File: src/rtl/blk_lum_grid.sv
// Per-block luminance classifier for an HBLKS x VBLKS block grid.
// Weighted luma of each active pixel is summed per block segment (seg) and folded into a
// per-column accumulator on every block-segment close. At each block-row close, every
// column is compared against a runtime threshold with hysteresis around the block's
// previous-frame decision, and one decision bit per block is stored. The previous-frame
// decision of the block being scanned streams out on rx_o. A bright-block count is
// published once per frame.
// Ports:
//   clk_i, rst_i   pixel clock, synchronous active-high reset
//   de_i           pixel valid
//   h_save_i       last pixel of a block segment within a line
//   v_save_i       last pixel of the last line of a block row
//   wd_i           {R,G,B} pixel, R in MSBs
//   thres_i        mean-luma threshold (colour units)
//   hyst_i         hysteresis half-band (colour units)
//   en_i           0 forces rx_o low
//   rx_o           previous-frame decision of the current block
//   frame_done_o   1-cycle pulse after the last block row is classified
//   bright_cnt_o   bright-block count of the last completed frame
module blk_lum_grid #(
  parameter int unsigned HBLKS = 10,
  parameter int unsigned VBLKS = 10,
  parameter int unsigned PXS   = 900,
  parameter int unsigned CW    = 8,
  parameter int unsigned KR    = 109,
  parameter int unsigned KG    = 366,
  parameter int unsigned KB    = 37
) (
  input  logic                                clk_i,
  input  logic                                rst_i,
  input  logic                                de_i,
  input  logic                                h_save_i,
  input  logic                                v_save_i,
  input  logic [3*CW-1:0]                     wd_i,
  input  logic [CW-1:0]                       thres_i,
  input  logic [CW-1:0]                       hyst_i,
  input  logic                                en_i,
  output logic                                rx_o,
  output logic                                frame_done_o,
  output logic [$clog2(HBLKS*VBLKS+1)-1:0]    bright_cnt_o
);

  localparam longint unsigned CMax  = (64'd1 << CW) - 64'd1;
  localparam longint unsigned Scale = 64'(PXS) * 64'(KR + KG + KB);
  localparam longint unsigned MaxV  = Scale * CMax;
  localparam int unsigned     AccW  = $clog2(MaxV + 64'd1);
  localparam int unsigned     ColW  = $clog2(HBLKS);
  localparam int unsigned     RowW  = $clog2(VBLKS);
  localparam int unsigned     CntW  = $clog2(HBLKS * VBLKS + 1);

  function automatic logic [AccW-1:0] sat_add(input logic [AccW-1:0] a, input logic [AccW-1:0] b);
    logic [AccW:0] s;
    s = {1'b0, a} + {1'b0, b};
    return s[AccW] ? '1 : s[AccW-1:0];
  endfunction

  function automatic logic [ColW-1:0] col_inc(input logic [ColW-1:0] c);
    return (c == ColW'(HBLKS - 1)) ? '0 : c + 1'b1;
  endfunction

  function automatic logic [RowW-1:0] row_inc(input logic [RowW-1:0] r);
    return (r == RowW'(VBLKS - 1)) ? '0 : r + 1'b1;
  endfunction

  logic [AccW-1:0]  y_d, y_q, seg_d, seg_q;
  logic             de_q;
  logic [1:0]       h_q, v_q;
  logic [AccW-1:0]  acc_d [HBLKS];
  logic [AccW-1:0]  acc_q [HBLKS];
  logic [HBLKS-1:0] store_d [VBLKS];
  logic [HBLKS-1:0] store_q [VBLKS];
  logic [ColW-1:0]  col_d, col_q, rcol_d, rcol_q;
  logic [RowW-1:0]  row_d, row_q, rrow_d, rrow_q;
  logic             eval_d, eval_q, fdp_d, fdp_q, frame_done_d, frame_done_q, rx_d, rx_q;
  logic [CntW-1:0]  cnt_d, cnt_q, pop;
  logic [CW:0]      th_sum;
  logic [CW-1:0]    hi_c, lo_c;
  logic [AccW-1:0]  t_hi, t_lo;
  logic             close;

  // Stage 1: weighted luma
  always_comb begin
    y_d = AccW'(KR) * AccW'(wd_i[3*CW-1 -: CW])
        + AccW'(KG) * AccW'(wd_i[2*CW-1 -: CW])
        + AccW'(KB) * AccW'(wd_i[CW-1:0]);
  end

  // Clamped thresholds, scaled to block-sum units
  always_comb begin
    th_sum = {1'b0, thres_i} + {1'b0, hyst_i};
    hi_c   = th_sum[CW] ? '1 : th_sum[CW-1:0];
    lo_c   = (thres_i > hyst_i) ? thres_i - hyst_i : '0;
    t_hi   = AccW'(Scale) * AccW'(hi_c);
    t_lo   = AccW'(Scale) * AccW'(lo_c);
  end

  assign close = h_q[1] | v_q[1];

  always_comb begin
    seg_d   = seg_q;
    acc_d   = acc_q;
    store_d = store_q;
    col_d   = col_q;
    row_d   = row_q;
    eval_d  = v_q[1];
    fdp_d   = 1'b0;

    if (close) begin
      // Pixel arriving on the close cycle starts the next segment
      seg_d = de_q ? y_q : '0;
    end else if (de_q) begin
      seg_d = sat_add(seg_q, y_q);
    end

    if (eval_q) begin
      for (int c = 0; c < HBLKS; c++) begin
        store_d[row_q][c] = store_q[row_q][c] ? (acc_q[c] >= t_lo) : (acc_q[c] >= t_hi);
        acc_d[c]          = '0;
      end
      row_d = row_inc(row_q);
      fdp_d = (row_q == RowW'(VBLKS - 1));
    end

    // col_q is already 0 on the evaluate cycle (reset by the row close), so a
    // commit landing there goes to column 0 after the clear.
    if (close) begin
      acc_d[col_q] = sat_add(acc_d[col_q], seg_q);
      col_d        = v_q[1] ? '0 : col_inc(col_q);
    end
  end

  always_comb begin
    pop = '0;
    for (int r = 0; r < VBLKS; r++) begin
      for (int c = 0; c < HBLKS; c++) begin
        pop = pop + CntW'(store_q[r][c]);
      end
    end
    frame_done_d = fdp_q;
    cnt_d        = fdp_q ? pop : cnt_q;
  end

  // Read side follows the undelayed strobes
  always_comb begin
    rcol_d = rcol_q;
    rrow_d = rrow_q;
    if (v_save_i) begin
      rcol_d = '0;
      rrow_d = row_inc(rrow_q);
    end else if (h_save_i) begin
      rcol_d = col_inc(rcol_q);
    end
    rx_d = en_i & store_q[rrow_q][rcol_q];
  end

  always_ff @(posedge clk_i) begin
    if (rst_i) begin
      y_q   <= '0;
      de_q  <= 1'b0;
      h_q   <= '0;
      v_q   <= '0;
      seg_q <= '0;
      for (int c = 0; c < HBLKS; c++) acc_q[c] <= '0;
      for (int r = 0; r < VBLKS; r++) store_q[r] <= '0;
      col_q        <= '0;
      row_q        <= '0;
      eval_q       <= 1'b0;
      fdp_q        <= 1'b0;
      frame_done_q <= 1'b0;
      cnt_q        <= '0;
      rcol_q       <= '0;
      rrow_q       <= '0;
      rx_q         <= 1'b0;
    end else begin
      y_q          <= y_d;
      de_q         <= de_i;
      h_q          <= {h_q[0], h_save_i};
      v_q          <= {v_q[0], v_save_i};
      seg_q        <= seg_d;
      acc_q        <= acc_d;
      store_q      <= store_d;
      col_q        <= col_d;
      row_q        <= row_d;
      eval_q       <= eval_d;
      fdp_q        <= fdp_d;
      frame_done_q <= frame_done_d;
      cnt_q        <= cnt_d;
      rcol_q       <= rcol_d;
      rrow_q       <= rrow_d;
      rx_q         <= rx_d;
    end
  end

  assign rx_o         = rx_q;
  assign frame_done_o = frame_done_q;
  assign bright_cnt_o = cnt_q;

endmodule

File: config.mk
export PLATFORM = ihp-sg13g2
export DESIGN_NAME = blk_lum_grid
export DESIGN_NICKNAME = d
export VERILOG_FILES = /design/src/rtl/blk_lum_grid.sv
export SDC_FILE = /design/constraint.sdc
export NUM_CORES = 2
export LEC_CHECK = 0
export BUFFER_PORTS_ARGS = -buffer_cell sg13g2_buf_2
export CAP_MARGIN = 20
export CORE_ASPECT_RATIO = 2
export CORE_MARGIN = 17
export CORE_UTILIZATION = 65
export CTS_CLUSTER_SIZE = 8
export DETAILED_ROUTE_END_ITERATION = 16
export PLACE_DENSITY = 0.83
export REMOVE_ABC_BUFFERS = 1
export SYNTH_ARGS = -nofsm -noshare
export SYNTH_HDL_FRONTEND = slang
export SYNTH_SLANG_ARGS = --single-unit
File: constraint.sdc
create_clock -name clk_i -period 4.1 [get_ports clk_i]
set_input_delay 0 -clock clk_i [delete_from_list [all_inputs] [get_ports clk_i]]
set_output_delay 0 -clock clk_i [all_outputs]
set_load 0.05 [all_outputs]
==> flow_summary.yaml <==
outcome:
  status: "finished, final reports clean"
clock_network:
  cts_tree: "done"
  clk_pin_slew_ps: 30
  numCtsBuffers: 65
  ctsRootBufferMaster: "buf_16"
  clk_latency_ps: 310
  h-tree-depth: 3
  cts_sinks: 446
  clk_path_buf_depth: 3
pwr:
  p_per_area_nw_per_um2: 167
  p_leak_uw: 2.60
  peakVddDrop_mv: 5.96
critical_path:
  cp_data_required_time_ps: 4260
  cp.arrival_ps: 4140
  cp_max_fo: 8
  critPathKind: "register to register"
  endpoint_kind: "register"
  endpoint: "acc_q[131]"
  crit_path_frequent_cell: "buf_1"
  cp-startpoint: "col_q[1]"
  r2r_slack_ps: 120
  slowest_stage: "dfrbpq_2"
  slowest_delay_ps: 230
  timing.rr.end: "acc_q[131]"
  r2r_cells: 36
  start_kind: "register"
  rr_startpoint: "col_q[1]"
final_layout:
  layout.nets: 6562
  final_area_um2: 82700
  finalNonFillerCells: 6515
  final_util: 0.702
  drive_gt1_frac: 0.0434
  syn_to_final_growth_pct: 6.89
  antenna_cells: 0
  final_common_cell: "o21ai_1"
  layout_common_cells: "o21ai_1 (860), nand2_1 (775), buf_1 (588), nor2_1 (498), tiehi (446)"
synthesis:
  ys_warn_count: 1
  syn_avg_cell_area_um2: 12.6
  ys_ff_latch: 446
  synth-seq-area-share: 0.282
  synthDistinctLibCells: 42
  synth_ff_type: "dfrbpq_1"
  synthesis.area_um2: 77400
  netlist_instances: 6126
place:
  place_inst: 6391
  port_buffers: 54
  gp_congestion: 0.642
  detailed_place_hpwl_um: 177000
  placedInstanceArea_um2: 79000
routing:
  vias: 47600
  drt-initial-drc-count: 5782
  drc: 0
  ant_nets: 0
  drt-total-wl_um: 215000
  viasPerCell: 7.31
  drt-wirelength-per-cell_um: 33.0
  drtPass1Iterations: 5
timing:
  hold-worst-slack_ps: 186
  drv_fanout: 0
  period_needed_ps: 3980
  worst_slew_pin_slew_ps: 730
  fin_crit_sh: 0.971
  slew_headroom: 0.709
  fmax_ghz: 0.251
  setup_viol: 0
  fin_skew_ps: 13.9
  fin_tns_setup_ps: 0
  hold_viol_final: 0
  slew_violations: 0
floorplan:
  start_util: 0.657
  io_pins: 55
  die_w_um: 278
  rows: 128
  nWellTaps: 0
  core_um2: 118000
  die_area_um2: 145000
  die_y_um: 522
hold_path:
  hold_class: "input pin to register"
global_route:
  grt_pass1_wl_um: 308000
  grt_pass1_vias: 40300
  antenna_found_initial: 0
  grt_use_total: 0.187
  grt_max_degree: 9
  grt_overflow: 0
job:
  maxCapViolations: 0
-- kinds of logic (layout without fill, tap and decap cells) --
group	after synthesis	count (layout)	share of synthesized area
other	1	446	0.0000938
buffers and inverters	1114	1058	0.112
AO/OA/AOI/OAI	1749	1749	0.227
AND/OR/NAND/NOR	2222	2222	0.240
multiplexers	166	166	0.0577
flip-flops	446	446	0.282
XOR/XNOR	428	428	0.0803
-- how the worst min path moves through the flow --
stage | from | to | cells after the start
global placement | en_i | rx_o | 3
floorplan | rst_i | bright_cnt_o[6] | 1
detailed placement | en_i | rx_o | 3
global route | wd_i[8] | y_q[3] | 5
CTS | wd_i[8] | y_q[3] | 5
finish | wd_i[8] | y_q[3] | 5
-- per-layer routing --
| layer | GRT usage | vias to the layer above | wire (um) | share of wire |
|---|---|---|---|---|
| Metal1 | - | 21600 | - | - |
| Metal2 | 0.511 | 21300 | 99000 | 0.46 |
| Metal3 | 0.162 | 4630 | 56100 | 0.26 |
| Metal4 | 0.123 | 156 | 59700 | 0.28 |
| Metal5 | 0 | - | 437 | 0.0020 |
-- cell usage after synthesis (42+ instances only) --
| cell type | count | area (um2) |
|---|---|---|
| inv_1 | 224 | 1220 |
| xor2_1 | 89 | 1290 |
| a21o_1 | 121 | 1540 |
| nand2b_1 | 105 | 953 |
| dfrbpq_1 | 446 | 21800 |
| a221oi_1 | 169 | 2450 |
| buf_2 | 122 | 1110 |
| nand4_1 | 42 | 457 |
| nand2_1 | 775 | 5620 |
| mux4_1 | 72 | 2740 |
| nor3_1 | 162 | 1470 |
| buf_4 | 49 | 711 |
| mux2_1 | 86 | 1560 |
| or2_1 | 73 | 662 |
| nand3_1 | 151 | 1370 |
| a22oi_1 | 182 | 1970 |
| xnor2_1 | 339 | 4920 |
| buf_1 | 698 | 5070 |
| nor2_1 | 505 | 3670 |
| nor2b_1 | 94 | 853 |
| and2_1 | 125 | 1130 |
| a21oi_1 | 414 | 3760 |
| o21ai_1 | 860 | 7800 |
-- layout make-up --
class	count	area, um2
Fill cell	5805	35000
Clock inverter	1	7.26
Sequential cell	446	21900
Multi-Input combinational cell	4565	47000
Timing Repair Buffer	766	6480
Clock buffer	65	2950
Inverter	226	1240
Tie cell	446	3240
-- worst max-delay path, delay by kind of cell (launching register included) --
family | cells | cell delay (ps)
xor+xnor | 2 | 230
simple gates | 7 | 800
mux | 1 | 200
buf+inv | 21 | 1810
compound gates | 5 | 550
flops | 1 | 230
-- report_power, final --
group,switching [uW],internal [uW]
Combinational,2530,1530
Sequential,67.8,6040
Clock,1350,2310
-- stage by stage --
stage / setup slack [ps] / power, uW
floorplan: -1480 / 8870
global placement: 70.9 / 9970
detailed placement: -63.4 / 10100
CTS: 1.68 / 13700
global route: -139 / 14300
finish: 121 / 13800
-- state kept, by name, summed over array words and instances (netlist names) --
signal        cells
fdp_q             1
y_q              17
rx_o              1
h_q               2
rcol_q            4
bright_cnt_o      7
eval_q            1
seg_q            27
col_q             4
v_q               2
rrow_q            4
store_q         100
de_q              1
acc_q           270
frame_done_o      1
row_q             4
-- what timing repair did --
item / in CTS / in global routing
hold buffers: 7 / 0
hold endpoints to repair: 13 / 0
setup endpoints to repair: 108 / 270
pin swaps: 0 / 27
setup buffers: 0 / 51
gates cloned: 0 / 0
resized for setup: 2 / 38
No activity file was read; power rests on OpenSTA's default activity.
